[src/rtl/calc_pkg.sv]
// Shared definitions for the calculator sequencer: key codes, ALU opcodes,
// FSM states and the operand magnitude limit.
package calc_pkg;

   // Keypad codes (0-9 are the digits themselves)
   localparam logic [4:0] KEY_ADD = 5'd10;
   localparam logic [4:0] KEY_SUB = 5'd11;
   localparam logic [4:0] KEY_MUL = 5'd12;
   localparam logic [4:0] KEY_DIV = 5'd13;
   localparam logic [4:0] KEY_EQ  = 5'd14;
   localparam logic [4:0] KEY_CLR = 5'd15;
   localparam logic [4:0] KEY_NEG = 5'd16;

   // ALU opcodes
   localparam logic [1:0] OP_ADD = 2'b00;
   localparam logic [1:0] OP_SUB = 2'b01;
   localparam logic [1:0] OP_MUL = 2'b10;
   localparam logic [1:0] OP_DIV = 2'b11;

   // Largest magnitude an operand may hold
   localparam int OPERAND_LIMIT = 999;

   typedef enum logic [2:0] {
      ST_ENTER_A,
      ST_ENTER_B,
      ST_ISSUE,
      ST_WAIT,
      ST_SHOW,
      ST_ERR
   } state_t;

   function automatic logic is_digit_key(input logic [4:0] k);
      return k <= 5'd9;
   endfunction

   function automatic logic is_op_key(input logic [4:0] k);
      return (k >= KEY_ADD) && (k <= KEY_DIV);
   endfunction

   // Operator key to ALU opcode; non-operator keys map to add (never used)
   function automatic logic [1:0] key_to_op(input logic [4:0] k);
      case (k)
         KEY_SUB: return OP_SUB;
         KEY_MUL: return OP_MUL;
         KEY_DIV: return OP_DIV;
         default: return OP_ADD;
      endcase
   endfunction

endpackage

[src/rtl/calc_operand_entry.sv]
// Sign/magnitude digit accumulator for one calculator operand. Clear and
// digit may be asserted together to restart the operand with that digit;
// load replaces the operand with a signed value (used to chain a result).
module calc_operand_entry #(
   parameter int MAX_DIGITS = 3
) (
   input  logic               clock,
   input  logic               resetn,
   input  logic               clear_i,
   input  logic               load_en_i,
   input  logic signed [10:0] load_value_i,
   input  logic               digit_en_i,
   input  logic [3:0]         digit_i,
   input  logic               negate_i,
   output logic signed [10:0] value_o
);

   localparam int CNT_W = $clog2(MAX_DIGITS + 1);
   localparam logic [CNT_W-1:0] CNT_MAX = CNT_W'(MAX_DIGITS);

   logic [10:0]      mag_q, mag_d;
   logic [CNT_W-1:0] cnt_q, cnt_d;
   logic             neg_q, neg_d;

   // Next operand: load wins, otherwise clear then digit then sign toggle
   always_comb begin
      mag_d = mag_q;
      cnt_d = cnt_q;
      neg_d = neg_q;
      if (load_en_i) begin
         neg_d = load_value_i[10];
         mag_d = load_value_i[10] ? 11'(-load_value_i) : load_value_i;
         cnt_d = CNT_MAX;
      end else begin
         if (clear_i) begin
            mag_d = '0;
            cnt_d = '0;
            neg_d = 1'b0;
         end
         if (digit_en_i && (cnt_d < CNT_MAX)) begin
            mag_d = mag_d * 11'd10 + {7'd0, digit_i};
            cnt_d = cnt_d + 1'b1;
         end
         if (negate_i) begin
            neg_d = ~neg_d;
         end
      end
   end

   // Operand registers
   always_ff @(posedge clock or negedge resetn) begin
      if (!resetn) begin
         mag_q <= '0;
         cnt_q <= '0;
         neg_q <= 1'b0;
      end else begin
         mag_q <= mag_d;
         cnt_q <= cnt_d;
         neg_q <= neg_d;
      end
   end

   // Negating a zero magnitude still yields zero
   assign value_o = neg_q ? 11'(-mag_q) : mag_q;

endmodule

[src/rtl/calc_sequencer.sv]
// Keypad-to-ALU controller: builds two signed operands from key events,
// strobes the ALU on '=', waits ALU_LAT edges and shows the captured result.
module calc_sequencer
   import calc_pkg::*;
#(
   parameter int ALU_LAT    = 1,
   parameter int MAX_DIGITS = 3
) (
   input  logic               clock,
   input  logic               resetn,
   input  logic               key_valid,
   input  logic [4:0]         key_code,
   output logic               key_ready,
   output logic signed [10:0] alu_a,
   output logic signed [10:0] alu_b,
   output logic [1:0]         alu_op,
   output logic               alu_strobe,
   input  logic signed [20:0] alu_result,
   output logic signed [20:0] disp_value,
   output logic               disp_err,
   output logic               busy
);

   localparam int WC_W = (ALU_LAT > 1) ? $clog2(ALU_LAT) : 1;
   localparam logic [WC_W-1:0] WAIT_LAST = WC_W'(ALU_LAT - 1);
   localparam logic signed [20:0] RES_MAX = 21'(OPERAND_LIMIT);
   localparam logic signed [20:0] RES_MIN = -RES_MAX;

   state_t             state_q, state_d;
   logic [1:0]         op_q, op_d;
   logic [WC_W-1:0]    cnt_q, cnt_d;
   logic signed [20:0] result_q, result_d;

   logic               key_acc;
   logic               result_in_range;
   logic signed [10:0] a_value, b_value;
   logic               a_clear, a_load, a_digit, a_negate;
   logic               b_clear, b_digit, b_negate;

   assign key_ready       = (state_q != ST_ISSUE) && (state_q != ST_WAIT);
   assign key_acc         = key_valid && key_ready;
   assign result_in_range = (result_q >= RES_MIN) && (result_q <= RES_MAX);

   calc_operand_entry #(.MAX_DIGITS(MAX_DIGITS)) u_operand_a (
      .clock        (clock),
      .resetn       (resetn),
      .clear_i      (a_clear),
      .load_en_i    (a_load),
      .load_value_i (result_q[10:0]),
      .digit_en_i   (a_digit),
      .digit_i      (key_code[3:0]),
      .negate_i     (a_negate),
      .value_o      (a_value)
   );

   calc_operand_entry #(.MAX_DIGITS(MAX_DIGITS)) u_operand_b (
      .clock        (clock),
      .resetn       (resetn),
      .clear_i      (b_clear),
      .load_en_i    (1'b0),
      .load_value_i (11'sd0),
      .digit_en_i   (b_digit),
      .digit_i      (key_code[3:0]),
      .negate_i     (b_negate),
      .value_o      (b_value)
   );

   // Next-state, operand control and result capture
   always_comb begin
      state_d  = state_q;
      op_d     = op_q;
      cnt_d    = cnt_q;
      result_d = result_q;
      a_clear  = 1'b0;
      a_load   = 1'b0;
      a_digit  = 1'b0;
      a_negate = 1'b0;
      b_clear  = 1'b0;
      b_digit  = 1'b0;
      b_negate = 1'b0;
      if (key_acc && (key_code == KEY_CLR)) begin
         state_d = ST_ENTER_A;
         op_d    = OP_ADD;
         a_clear = 1'b1;
         b_clear = 1'b1;
      end else begin
         case (state_q)
            ST_ENTER_A: begin
               if (key_acc) begin
                  if (is_digit_key(key_code)) begin
                     a_digit = 1'b1;
                  end else if (key_code == KEY_NEG) begin
                     a_negate = 1'b1;
                  end else if (is_op_key(key_code)) begin
                     op_d    = key_to_op(key_code);
                     b_clear = 1'b1;
                     state_d = ST_ENTER_B;
                  end
               end
            end
            ST_ENTER_B: begin
               if (key_acc) begin
                  if (is_digit_key(key_code)) begin
                     b_digit = 1'b1;
                  end else if (key_code == KEY_NEG) begin
                     b_negate = 1'b1;
                  end else if (is_op_key(key_code)) begin
                     op_d = key_to_op(key_code);
                  end else if (key_code == KEY_EQ) begin
                     // Division by zero never reaches the ALU
                     if ((op_q == OP_DIV) && (b_value == 11'sd0)) begin
                        state_d = ST_ERR;
                     end else begin
                        state_d = ST_ISSUE;
                     end
                  end
               end
            end
            ST_ISSUE: begin
               state_d = ST_WAIT;
               cnt_d   = '0;
            end
            ST_WAIT: begin
               if (cnt_q == WAIT_LAST) begin
                  result_d = alu_result;
                  state_d  = ST_SHOW;
               end else begin
                  cnt_d = cnt_q + 1'b1;
               end
            end
            ST_SHOW: begin
               if (key_acc) begin
                  if (is_digit_key(key_code)) begin
                     a_clear = 1'b1;
                     a_digit = 1'b1;
                     b_clear = 1'b1;
                     state_d = ST_ENTER_A;
                  end else if (is_op_key(key_code)) begin
                     if (result_in_range) begin
                        a_load  = 1'b1;
                        b_clear = 1'b1;
                        op_d    = key_to_op(key_code);
                        state_d = ST_ENTER_B;
                     end else begin
                        state_d = ST_ERR;
                     end
                  end
               end
            end
            ST_ERR: begin
               state_d = ST_ERR;
            end
            default: begin
               state_d = ST_ENTER_A;
            end
         endcase
      end
   end

   // Control registers
   always_ff @(posedge clock or negedge resetn) begin
      if (!resetn) begin
         state_q  <= ST_ENTER_A;
         op_q     <= OP_ADD;
         cnt_q    <= '0;
         result_q <= '0;
      end else begin
         state_q  <= state_d;
         op_q     <= op_d;
         cnt_q    <= cnt_d;
         result_q <= result_d;
      end
   end

   // Display source follows the state: operand being entered, result, or blank
   always_comb begin
      disp_value = '0;
      case (state_q)
         ST_ENTER_A: disp_value = {{10{a_value[10]}}, a_value};
         ST_ENTER_B,
         ST_ISSUE,
         ST_WAIT:    disp_value = {{10{b_value[10]}}, b_value};
         ST_SHOW:    disp_value = result_q;
         default:    disp_value = '0;
      endcase
   end

   assign alu_a      = a_value;
   assign alu_b      = b_value;
   assign alu_op     = op_q;
   assign alu_strobe = (state_q == ST_ISSUE);
   assign busy       = (state_q == ST_ISSUE) || (state_q == ST_WAIT);
   assign disp_err   = (state_q == ST_ERR);

endmodule

[config.mk]
export PLATFORM = ihp-sg13g2
export DESIGN_NAME = calc_sequencer
export DESIGN_NICKNAME = d
export VERILOG_FILES = /design/src/rtl/calc_pkg.sv /design/src/rtl/calc_operand_entry.sv /design/src/rtl/calc_sequencer.sv
export SDC_FILE = /design/constraint.sdc
export NUM_CORES = 1
export LEC_CHECK = 0
export ABC_AREA = 1
export BUFFER_PORTS_ARGS = -buffer_cell sg13g2_buf_2
export CORE_ASPECT_RATIO = 2
export CORE_MARGIN = 20
export CORE_UTILIZATION = 35
export DETAILED_ROUTE_END_ITERATION = 16
export REMOVE_ABC_BUFFERS = 1
export SYNTH_ARGS = -nofsm -noshare
export SYNTH_HDL_FRONTEND = slang
export SYNTH_HIERARCHICAL = 1
export SYNTH_SLANG_ARGS = --single-unit
[constraint.sdc]
create_clock -name clock -period 5.4 [get_ports clock]
set_clock_uncertainty 0.2 [all_clocks]
set_input_delay 1.08 -clock clock [delete_from_list [all_inputs] [get_ports clock]]
set_output_delay 1.08 -clock clock [all_outputs]
set_load 0.03 [all_outputs]
Word level (Yosys, flattened, before mapping)
Cells that the tools add are included.
{"block": "word_totals", "ff_bits": 55, "input_bits": 29, "output_inout_bits": 49, "word_cells": 165}
{"block": "op_classes", "add_sub_neg": 8, "multipliers": 2, "order_cmp": 7, "n_eq_ne": 33, "muxes": 81, "n_bitwise": 4, "reduce_logical": 20}
{"op": "$mux W11", "n": 9}
{"op": "$pmux W21 S3", "n": 1}
{"op": "$mux W3", "n": 16}
{"op": "$ne A3 B3 Y1 const B", "n": 16}
{"op": "$mux W1", "n": 35}
{"op": "$neg A11 Y11", "n": 3}
{"op": "$mux W2", "n": 15}
{"op": "$eq A5 B4 Y1 const B", "n": 5}
{"op": "$add A11 B4 Y11", "n": 2}
{"op": "$mul A11 B3 Y10 const B", "n": 2}
{"op": "$ge A21 B11 Y1 const B", "n": 1}
{"op": "$le A21 B11 Y1 const B", "n": 1}
{"op": "$pmux W3 S6", "n": 1}
{"op": "$reduce_and A12 Y1", "n": 1}
{"op": "$logic_not A11 Y1", "n": 1}
{"op": "$le A5 B4 Y1 const B", "n": 2}
{"op": "$reduce_and A9 Y1", "n": 1}
{"op": "$logic_and A1 B1 Y1", "n": 8}
{"op": "$eq A3 B2 Y1 const B", "n": 2}
{"op": "$eq A3 B3 Y1 const B", "n": 2}
{"op": "$ne A3 B1 Y1 const B", "n": 2}
{"op": "$ne A3 B2 Y1 const B", "n": 2}
{"op": "$pmux W2 S3", "n": 1}
{"op": "$eq A5 B5 Y1 const B", "n": 1}
{"op": "18 further kinds", "n": 25}

Logic depth before layout (Yosys ltp)
Gate-level depths: netlist of run 1.
{"block": "logic_depth", "depth_word": 13, "ltp_mapped": 28, "ltp_nobuf": 27}

By module
Netlist of run 1, hierarchy kept.
{"mod": "calc_sequencer", "n_inst": 1, "cells_per_inst": 263, "area_each_um2": 3211.5, "seq_area_each_um2": 1273.7}
{"mod": "calc_operand_entry at u_operand_b", "n_inst": 1, "cells_per_inst": 229, "area_each_um2": 2623.4, "seq_area_each_um2": 685.8}
{"mod": "calc_operand_entry at u_operand_a", "n_inst": 1, "cells_per_inst": 226, "area_each_um2": 2614.2, "seq_area_each_um2": 685.8}

Least setup slack after synthesis of run 1
No wires, ideal clock.
{"block": "synth_path", "kind": "input to register", "startpoint": "input key_code[2]", "endpoint": "register u_operand_b.mag_q[10]", "setup_time_ps": 126, "arrival_ps": 2945, "t_required_ps": 5074, "path_slack_ps": 2129, "cell_stages": 23, "n_path_buf": 1, "path_cell_list": "nor2_1 > o21ai_1 > nor2_1 > inv_1 > o21ai_1 > nor2_1 > nor2_1 > buf_16 > inv_16 > nand2_2 > xnor2_1 > nor2_1 > nor2_1 > o21ai_1 > nand3_1 > nor2_2 > inv_2 > nor2_2 > nand4_1 > inv_1 > nand2_1 > nand3_1 > nand3_1"}
{"block": "synth_via", "elab_chain_len": 12, "word_cells_on_any_way": 27, "classes_between": "1 x add/sub; 1 x mul; 4 x order compare; 2 x eq/ne; 16 x mux; 3 x reduce/logical"}
{"item": "from (decl)", "line": "calc_sequencer.sv:12", "rtl": "input logic [4:0] key_code,"}
{"item": "$ge A5 B4 Y1 or $le A5 B4 Y1 (tied branches)", "line": "calc_pkg.sv:37", "rtl": "return (k >= KEY_ADD) && (k <= KEY_DIV);"}
{"item": "$logic_and A1 B1 Y1", "line": "calc_pkg.sv:37"}
{"item": "$mux W1", "line": "calc_sequencer.sv:94", "rtl": "end else if (is_op_key(key_code)) begin"}
{"item": "$mux W1", "line": "calc_sequencer.sv:92", "rtl": "end else if (key_code == KEY_NEG) begin"}
{"item": "$mux W1", "line": "calc_sequencer.sv:90", "rtl": "if (is_digit_key(key_code)) begin"}
{"item": "$mux W1", "line": "calc_sequencer.sv:89", "rtl": "if (key_acc) begin"}
{"item": "$pmux W1 S2", "line": "calc_sequencer.sv:87", "rtl": "case (state_q)"}
{"item": "$mux W1 *", "line": "calc_sequencer.sv:81", "rtl": "if (key_acc && (key_code == KEY_CLR)) begin"}
{"item": "named net b_clear", "line": "calc_sequencer.sv:38", "rtl": "logic b_clear, b_digit, b_negate;"}
{"item": "$mux W11 or $mux W2 (tied branches)", "line": "calc_operand_entry.sv:35", "rtl": "if (clear_i) begin"}
{"item": "$mul A11 B3 Y10 or $lt A2 B2 Y1 (tied branches)", "line": "calc_operand_entry.sv:41, calc_operand_entry.sv:40"}
{"item": "$add A11 B4 Y11 or $logic_and A1 B1 Y1 (tied branches)", "line": "calc_operand_entry.sv:41, calc_operand_entry.sv:40"}
{"item": "$mux W11 *", "line": "calc_operand_entry.sv:40", "rtl": "if (digit_en_i && (cnt_d < CNT_MAX)) begin"}
{"item": "to (signal assigned)", "line": "calc_operand_entry.sv:57", "rtl": "mag_q <= mag_d;"}
{"item": "to (decl)", "line": "calc_operand_entry.sv:21", "rtl": "logic [10:0] mag_q, mag_d;"}
The timed path passes the listed nets; every way through them passes the cells marked *.
A chain may end at the register's enable or synchronous reset.

Worst setup path after layout of run 1
{"block": "layout_path", "startpoint": "input key_code[1]", "endpoint": "register u_operand_b.mag_q[10]"}
The elaborated chain is that of the path after synthesis.

==> impl_metrics.ini, run 1 <==
[synth]
synth.yosys.seq_area_share = 0.3131
ys_ff_latch = 54
synth_cell_types = 29
yosys_warnings = 5
syn_inst = 718
muxShareOfSynthArea = 0.01933
synth-xor-area-share = 0.08762
synth_simple_gate_area_frac = 0.3395
avgSynthCellArea_um2 = 11.77
synth-compound-area-share = 0.1425
synth_comb_area_leader = simple AND/OR/NAND/NOR gates
synthesis.area_um2 = 8450

[clock_tree]
cts_tree = built
clock_sinks = 54
clock_latency_ns = 0.18
cts_setup_buffers = 0
htree_levels = 3
cts.repair.resized = 0
cts_root_buffer = buf_8
clk_pin_slew_ns = 0.03
cts-hold-fix-buffers = 0
cts_buffers = 9
cts-root-to-sink-buffers = 2

[setup_path]
worstReg2RegStart = state_q[0]$_DFFE_PN0P_
critPathArrivalTime_ns = 3.66
max_stage_delay_ns = 0.43
crit_path_start_kind = input pin
crit_cells = 25
path_class = input pin to flip-flop
crit_start = key_code[1]
cp-end-kind = flip-flop
critPathCapture = u_operand_b/mag_q[10]$_DFFE_PN0P_
path_delay_family = simple AND/OR/NAND/NOR gates
r2r_slack_ns = 2.12
rr_endpoint = u_operand_b/mag_q[10]$_DFFE_PN0P_
r2r_cells = 23
crit_path_top_delay_cell = nor2_1
crit_buf_inv = 6
worst-path-max-fanout = 8
crit_required_ns = 5.25

[detailed_routing]
routedWlPerCell_um = 24.84
ant_nets = 0
wl_metal4_um = 1344
wirelength_um = 20990
top_layer_used = Metal5
dr_wl_metal3_um = 7646
metal2Wirelength_um = 12000
first_iter_violations = 265
num_vias = 4868
vias_per_cell = 5.761
drc = 0
firstDrtPassIters = 5

[sta]
finalSetupTns_ns = 0
rsz0062_at_grt = false
slew_violations = 0
worstMarginPinSlew_ns = 0.5646
relSlewSlack = 0.7748
setup_violations = 0
fin_crit_sh = 0.7050
timing.fmax_ghz = 0.2627
post-route-min-period_ns = 3.807
drv_fanout = 0
hold_viol = 0

[finish]
final_area_um2 = 9576
multi_input_area_um2 = 4977
final_cell_mix = 158 x nand2_1, 97 x inv_1, 82 x nor2_1
n_fill_cell = 1618
finalNonFillerCells = 845
insertedDiodeCount = 0
drive_gt1_frac = 0.1337
regArea_um2 = 2645
final_common_cell = nand2_1
fin_nets = 874
area_growth_pct = 13.33

[global_routing]
grt-ovfl-total = 0
grt_max_degree = 18
antenna_found_initial = 0
grt_pass1_wl_um = 31570
grt_pass1_vias = 4540
grt_usage = 0.07341

[floorplanning]
core_um2 = 23580
die_w_um = 149.9
core.rowCount = 57
die_h_um = 259.7
die-area_um2 = 38930
nWellTaps = 0
initial_utilization = 0.3583
ioPinCount = 78

[power]
leakagePower_nw = 893.1
internal_power_w = 0.001338
power_frac_seq = 0.350
p_sw_w = 0.001131
peakVddDrop_v = 0.005817
pwr-share-clk = 0.092
pwr-share-comb = 0.558
switching_share = 0.4578
totalPowerFinal_w = 0.002470
power.density_nw_per_um2 = 257.9

[placement]
dp_hpwl_um = 17740
gp_congestion = 0.5065
port_buffers = 77
dp.cells = 834
dpl_cell_area_um2 = 9353

[status]
outcome = finished clean

[run]
drv_cap = 0

[worst_hold_path]
hp-class = flip-flop to flip-flop
[worst min-delay path, cell delays in order (launching register included)]
cell      delay (ns)
dfrbpq_1        0.19
nand2_1         0.04
nand2_1         0.04
[cell usage after synthesis (all sizes together)]
cell | instances | area [µm²]
a21o | 4 | 50.80
a21oi | 35 | 317.5
a22oi | 16 | 173.6
and2 | 6 | 54.43
buf | 16 | 194.1
dfrbpq | 54 | 2645
inv | 102 | 626.0
mux2 | 9 | 163.3
nand2 | 164 | 1212
nand2b | 5 | 45.36
nand3 | 57 | 517.1
nand3b | 4 | 50.80
nand4 | 5 | 54.43
nor2 | 96 | 747.5
nor2b | 4 | 36.29
nor3 | 13 | 117.9
o21ai | 73 | 662.3
or2 | 2 | 18.14
or4 | 1 | 14.52
tielo | 1 | 7.258
xnor2 | 39 | 566.1
xor2 | 12 | 174.2
[metrics by stage]
stage / util / setup WS [ns] / hold slack [ns]
4_1_cts: 0.4061 / 1.620 / 0.1080
3_3_place_gp: 0.3967 / 1.537 / 0.09554
2_1_floorplan: - / 1.482 / 0.1017
3_5_place_dp: 0.3967 / 1.425 / 0.09792
6_report: 0.4061 / 1.593 / 0.1035
5_1_grt: 0.4061 / 1.346 / 0.1287
[how the worst min path moves through the flow]
| stage | startpoint | cells after the start | slack [ns] | end |
|---|---|---|---|---|
| after floorplan | result_q[17]$_DFFE_PN0P_ | 2 | 0.10 | result_q[17]$_DFFE_PN0P_ |
| after global placement | alu_op[1]$_DFFE_PN0P_ | 2 | 0.1 | alu_op[1]$_DFFE_PN0P_ |
| after detailed placement | alu_op[0]$_DFFE_PN0P_ | 2 | 0.1 | alu_op[0]$_DFFE_PN0P_ |
| after CTS | alu_op[0]$_DFFE_PN0P_ | 2 | 0.11 | alu_op[0]$_DFFE_PN0P_ |
| after global routing | alu_op[1]$_DFFE_PN0P_ | 2 | 0.13 | alu_op[1]$_DFFE_PN0P_ |
| final | alu_op[0]$_DFFE_PN0P_ | 2 | 0.10 | alu_op[0]$_DFFE_PN0P_ |
[final cells by class]
class / count / share of cell area
sequential: 54 / 0.2762
timing repair buffer: 101 / 0.09113
clock buffer: 9 / 0.02217
inverter: 102 / 0.06537
multi-input combinational: 545 / 0.5197
clock inverter: 2 / 0.001137
tie: 32 / 0.02425
[layer usage]
layer,vias to the layer above,global-route usage
Metal2,2159,0.2058
Metal1,2568,-
Metal4,2,0.004924
Metal5,-,0
Metal3,139,0.09439
[cells by family after synthesis]
family	after synthesis
other	1
AOI/OAI and AO/OA	128
muxes	9
buffers and inverters	118
and+or+nand+nor	357
xor gates and xnor gates	51
DFF	54
[power by group through the flow]
stage	Clock (W)	Sequential [W]	Combinational [W]
2_1_floorplan	0	0.000832	0.000935
3_3_place_gp	0	0.000871	0.00137
3_5_place_dp	0	0.000871	0.00138
4_1_cts	0.000233	0.000866	0.00139
5_1_grt	0.000247	0.000880	0.00151
6_report	0.000228	0.000864	0.00138
[flip-flops by register name (all words and copies together) (netlist names)]
| name | flops |
|---|---|
| alu_op | 2 |
| result_q | 21 |
| state_q | 3 |
| u_operand_a/cnt_q | 2 |
| u_operand_a/mag_q | 11 |
| u_operand_a/neg_q | 1 |
| u_operand_b/cnt_q | 2 |
| u_operand_b/mag_q | 11 |
| u_operand_b/neg_q | 1 |
No activity file was read; power rests on OpenSTA's default activity.
==> run 2: changes to the inputs <==
Clock period 5.4 ns to 3.5 ns, I/O delays scaled along.
==> run 2 against run 1 <==
  * Sequential power increased by 55%
  * Global-route usage increased by 0.14 points
  * Sequential share of layout area decreased by 0.16 points
  * Register-to-register slack got worse by 1.6 ns
  * Largest cell class unchanged
  * Largest power group unchanged
==> impl_metrics.ini, run 2 (synthesis results as in run 1) <==
[setup_path]
crit_path_top_delay_cell = a22oi_1
worstReg2RegStart = state_q[0]$_DFFE_PN0P_
critPathArrivalTime_ns = 2.31
crit_path_start_kind = flip-flop
crit_required_ns = 2.60
path_class = flip-flop to primary output
rr_endpoint = u_operand_a/mag_q[10]$_DFFE_PN0P_
r2r_slack_ns = 0.53
r2r_cells = 21
crit_path_frequent_cell = o21ai_1
path_cells = inv_1 > nand3_1 > or2_1 > nor3_1 > nand3_1 > o21ai_1 > o21ai_1 > xor2_1 > a22oi_1 > buf_1 > o21ai_1 > buf_2
max_stage_delay_ns = 0.29
worst-path-max-fanout = 8
cp-end-kind = primary output

[sta]
fin_crit_sh = 0.9172
hold-worst-slack_ns = 0.1033
post-route-min-period_ns = 3.210
hold_viol = 0
worstMarginPinSlew_ns = 0.5653
relSlewSlack = 0.7746
drv_fanout = 0
timing.fmax_ghz = 0.3115
setup_violations = 0
rsz0062_at_grt = false
slew_violations = 0

[placement]
dp_hpwl_um = 18010
dp.cells = 841
port_buffers = 77
gp_congestion = 0.5042

[finish]
drive_gt1_frac = 0.1350
insertedDiodeCount = 0
final_common_cell = nand2_1
regArea_um2 = 2645
fin_nets = 881
area_growth_pct = 13.98
largest_register_ffs = 21
multi_input_area_um2 = 4977
top_regs = result_q: 21 flops, u_operand_a/mag_q: 11 flops, u_operand_b/mag_q: 11 flops
largest_register = result_q
final_cell_mix = 158 x nand2_1, 97 x inv_1, 82 x nor2_1
finalNonFillerCells = 852
n_fill_cell = 1598

[floorplanning]
die-area_um2 = 38930
die_w_um = 149.9
core_um2 = 23580
core.rowCount = 57
die_h_um = 259.7
ioPinCount = 78
nWellTaps = 0
initial_utilization = 0.3583

[global_routing]
grt_max_degree = 18
grt-ovfl-total = 0
grt_pass1_wl_um = 32000
antenna_found_initial = 0
grt_pass1_vias = 4645
grt_usage = 0.07480

[power]
power.density_nw_per_um2 = 395.6
pwr-share-clk = 0.091
power_frac_seq = 0.351
peakVddDrop_v = 0.009180
p_sw_w = 0.001741
internal_power_w = 0.002069
switching_share = 0.4568
pwr-share-comb = 0.559
leakagePower_nw = 895.2

[clock_tree]
clk_pin_slew_ns = 0.03
cts_root_buffer = buf_8
cts-hold-fix-buffers = 0
clock_sinks = 54
htree_levels = 3
clock_latency_ns = 0.18
cts_buffers = 9
cts-root-to-sink-buffers = 2
cts_setup_buffers = 0
cts.repair.resized = 0
cts_tree = built

[run]
drv_cap = 0

[detailed_routing]
wirelength_um = 21160
ant_nets = 0
first_iter_violations = 283
num_vias = 4886
vias_per_cell = 5.735
firstDrtPassIters = 5
drc = 0
routedWlPerCell_um = 24.83

[worst_hold_path]
whs_path_depth = 2
min_to = alu_op[1]$_DFFE_PN0P_
hold_start = alu_op[1]$_DFFE_PN0P_
hp-class = flip-flop to flip-flop

[status]
outcome = finished clean
==> run 2: changes by cell type in the layout (fill, tap and decap cells not counted) <==
| cell | change |
|---|---|
| buf_1 | +5 |
| buf_2 | +2 |
==> run 2: critical path: cells and delay by family, from the launching register on <==
kind | cells | cell delay [ns]
buffers and inverters | 3 | 0.49
AOI/OAI and AO/OA | 4 | 0.64
xor gates and xnor gates | 1 | 0.16
DFF | 1 | 0.26
and+or+nand+nor | 4 | 0.58
==> run 2: power by group through the flow <==
stage	Combinational (W)	Clock (W)	Sequential, W
floorplan	0.00144	0	0.00128
global placement	0.00213	0	0.00135
detailed placement	0.00213	0	0.00135
CTS	0.00214	0.000352	0.00134
global route	0.00234	0.000377	0.00136
finish	0.00213	0.000345	0.00134
==> run 2: layer usage <==
metal	track usage	vias to the layer above	wire, µm
Metal3	0.09384	150	7687
Metal1	-	2593	-
Metal4	0.004580	0	1292
Metal5	0	-	0
Metal2	0.2130	2143	12180
==> run 2: per-stage QoR <==
stage	power, W	setup slack [ns]	utilization	setup TNS [ns]	cell area [µm²]
2_1_floorplan	0.002726	-0.03797	-	-0.03797	8481
3_5_place_dp	0.003477	0.1878	0.3990	0	9408
5_1_grt	0.004077	0.08308	0.4084	0	9631
6_report	0.003810	0.2897	0.4084	0	9631
3_3_place_gp	0.003471	0.1931	0.3990	0	9408
4_1_cts	0.003830	0.3198	0.4084	0	9631
==> run 2: worst max path at each step <==
| stage | startpoint | endpoint | slack, ns | cells after the start |
|---|---|---|---|---|
| CTS | u_operand_b/mag_q[0]$_DFF_PN0_ | disp_value[18] | 0.32 | 12 |
| global route | u_operand_b/mag_q[0]$_DFF_PN0_ | disp_value[19] | 0.08 | 12 |
| detailed placement | key_code[1] | u_operand_a/mag_q[10]$_DFFE_PN0P_ | 0.19 | 23 |
| global placement | key_code[1] | u_operand_a/mag_q[10]$_DFFE_PN0P_ | 0.19 | 23 |
| finish | u_operand_b/mag_q[0]$_DFF_PN0_ | disp_value[18] | 0.29 | 12 |
| floorplan | key_code[2] | u_operand_b/mag_q[10]$_DFFE_PN0P_ | -0.04 | 22 |
==> run 2: cell type report <==
type                            instances  share of cell area
Sequential cell                        54              0.2747
Clock inverter                          2            0.001130
Multi-Input combinational cell        545              0.5168
Timing Repair Buffer                  108             0.09627
Inverter                              102             0.06500
Tie cell                               32             0.02411
Clock buffer                            9             0.02204
==> run 3: changes to the inputs <==
--- a/config.mk
+++ b/config.mk
@@ -10,3 +10,2 @@
 export CORE_ASPECT_RATIO = 2
-export CORE_MARGIN = 20
 export CORE_UTILIZATION = 35
@@ -16,3 +15,2 @@
 export SYNTH_HDL_FRONTEND = slang
-export SYNTH_HIERARCHICAL = 1
 export SYNTH_SLANG_ARGS = --single-unit
--- a/constraint.sdc
+++ b/constraint.sdc
@@ -4,2 +4,2 @@
 set_output_delay 0.7 -clock clock [all_outputs]
-set_load 0.03 [all_outputs]
+set_load 0.005 [all_outputs]
==> run 3 against run 2 <==
  * Worst hold slack lost 0.0047 ns
  * Critical endpoint is now disp_value[17]
  * Core utilization is 0.72 points lower
  * Global-route usage rose by 0.11 points
  * Largest power group unchanged
  * Worst setup slack improved by 0.054 ns
==> impl_metrics.ini, run 3 <==
[placement]
dpl_cell_area_um2 = 8626
port_buffers = 77
dp_hpwl_um = 16500
gp_congestion = 0.5191
dp.cells = 746

[sta]
drv_fanout = 0
rsz0062_at_grt = false
relSlewSlack = 0.8187
post-route-min-period_ns = 3.156
hold-worst-slack_ns = 0.09860
setup_violations = 0
fin_crit_sh = 0.9017
hold_viol = 0
slew_violations = 0
timing.fmax_ghz = 0.3169
worstMarginPinSlew_ns = 0.4545
finalSetupTns_ns = 0

[finish]
regArea_um2 = 2645
final_cell_mix = 129 x nand2_1, 93 x inv_1, 77 x buf_2
largest_register = result_q
multi_input_area_um2 = 4521
drive_gt1_frac = 0.1638
final_area_um2 = 8849
final_common_cell = nand2_1
area_growth_pct = 11.78
insertedDiodeCount = 0
final_util = 0.4012
top_regs = result_q: 21 flops, u_operand_a.mag_q: 11 flops, u_operand_b.mag_q: 11 flops
n_fill_cell = 1505
finalNonFillerCells = 757
largest_register_ffs = 21
fin_nets = 786

[floorplanning]
die-area_um2 = 35010
die_h_um = 247.7
nWellTaps = 0
initial_utilization = 0.3589
die_w_um = 141.3
core.rowCount = 55
core_um2 = 22050
ioPinCount = 78

[worst_hold_path]
whs_path_depth = 2
hold_start = u_operand_b.mag_q[10]$_DFFE_PN0P_
min_to = u_operand_b.mag_q[10]$_DFFE_PN0P_
hp-class = flip-flop to flip-flop

[setup_path]
r2r_cells = 21
worst-path-max-fanout = 8
crit_path_start_kind = flip-flop
worstReg2RegStart = state_q[0]$_DFFE_PN0P_
crit_path_top_delay_cell = dfrbpq_1
critPathArrivalTime_ns = 2.26
path_cells = inv_1 > nand3_1 > nand2b_1 > nor2_1 > inv_1 > nor3_1 > nand3_1 > nor2_1 > nor2_1 > xnor2_1 > a22oi_1 > buf_1 > o21ai_1 > buf_2
max_stage_delay_ns = 0.23
r2r_slack_ns = 0.81
path_class = flip-flop to primary output
crit_path_frequent_cell = nor2_1
cp-end-kind = primary output
rr_endpoint = u_operand_b.mag_q[10]$_DFFE_PN0P_
crit_required_ns = 2.60

[power]
pwr-share-clk = 0.090
p_sw_w = 0.001563
switching_share = 0.4044
power_frac_seq = 0.360
internal_power_w = 0.002302
leakagePower_nw = 843.4
pwr-share-comb = 0.550
peakVddDrop_v = 0.009495
power.density_nw_per_um2 = 436.9

[clock_tree]
clock_sinks = 54
cts-root-to-sink-buffers = 2
cts_setup_buffers = 0
cts_buffers = 9
clk_pin_slew_ns = 0.03
htree_levels = 3
clock_latency_ns = 0.18
cts_tree = built
cts_root_buffer = buf_8
cts.repair.resized = 0
cts-hold-fix-buffers = 0

[global_routing]
antenna_found_initial = 0
grt_max_degree = 9
grt_pass1_wl_um = 28970
grt-ovfl-total = 0
grt_usage = 0.07587
grt_pass1_vias = 4191

[detailed_routing]
vias_per_cell = 5.931
top_layer_used = Metal4
wirelength_um = 19360
drc = 0
ant_nets = 0
firstDrtPassIters = 4
routedWlPerCell_um = 25.58
wl_metal4_um = 1213
dr_wl_metal3_um = 6805
metal2Wirelength_um = 11340
num_vias = 4490
first_iter_violations = 274

[synth]
synth_cell_types = 30
avgSynthCellArea_um2 = 11.96
synth_common_cells = 129 x nand2_1, 91 x inv_1, 76 x nor2_1
yosys.area.top_type_share = 0.3342
synth_most_common_cell = nand2_1
syn_inst = 662
ys_ff_latch = 54
yosys.area.top_type = dfrbpq_1
synthesis.area_um2 = 7916
synthFlopType = dfrbpq_1
yosys_warnings = 1
yosys-top-cells-area = dfrbpq_1 33%, nand2_1 12%, xnor2_1 7.9%
synth.yosys.seq_area_share = 0.3342

[run]
drv_cap = 0

[status]
outcome = finished clean
-- run 3: worst max path at each step --
stage,depth (start not counted),endpoint,startpoint
3_5_place_dp,22,u_operand_a.mag_q[9]$_DFF_PN0_,key_code[2]
6_report,14,disp_value[17],u_operand_b.mag_q[0]$_DFF_PN0_
3_3_place_gp,22,u_operand_a.mag_q[9]$_DFF_PN0_,key_code[2]
2_1_floorplan,21,u_operand_a.mag_q[10]$_DFFE_PN0P_,key_code[4]
4_1_cts,14,disp_value[17],u_operand_b.mag_q[0]$_DFF_PN0_
5_1_grt,14,disp_value[10],u_operand_b.mag_q[0]$_DFF_PN0_
-- run 3: cell type report --
| type | count | share of cell area |
|---|---|---|
| multi-input combinational | 488 | 0.5110 |
| sequential | 54 | 0.2990 |
| timing repair buffer | 106 | 0.1027 |
| inverter | 98 | 0.06213 |
| clock buffer | 9 | 0.02399 |
| clock inverter | 2 | 0.001230 |
-- run 3: per-layer routing --
layer	vias to the layer above	track usage
Metal4	0	0.002056
Metal1	2328	-
Metal3	159	0.09467
Metal2	2003	0.2199
Metal5	-	0
-- run 3: cells by family after synthesis --
logic type | after synthesis | share of synthesized area
XOR/XNOR | 52 | 0.09535
AO/OA/AOI/OAI | 107 | 0.1279
AND/OR/NAND/NOR | 323 | 0.3342
multiplexers | 6 | 0.01375
buffers and inverters | 120 | 0.09466
flip-flops | 54 | 0.3342
-- run 3: metrics by stage --
step	total power (W)	worst slack [ns]
floorplan	0.002689	0.7709
global placement	0.003526	0.5404
detailed placement	0.003529	0.5196
CTS	0.003888	0.3111
global route	0.004162	0.008615
finish	0.003866	0.3440
-- run 3: worst max-delay path: cells and delay by family, from the launching register on --
family	cells	cell delay (ns)
AND/OR/NAND/NOR	7	0.96
XOR/XNOR	1	0.11
AO/OA/AOI/OAI	2	0.30
flip-flops	1	0.23
buffers and inverters	4	0.48
-- run 3: power groups by stage --
stage / clock network [W] / registers (W) / logic [W]
2_1_floorplan: 0 / 0.00135 / 0.00134
3_3_place_gp: 0 / 0.00140 / 0.00212
3_5_place_dp: 0 / 0.00140 / 0.00213
4_1_cts: 0.000355 / 0.00139 / 0.00214
5_1_grt: 0.000373 / 0.00142 / 0.00237
6_report: 0.000347 / 0.00139 / 0.00213
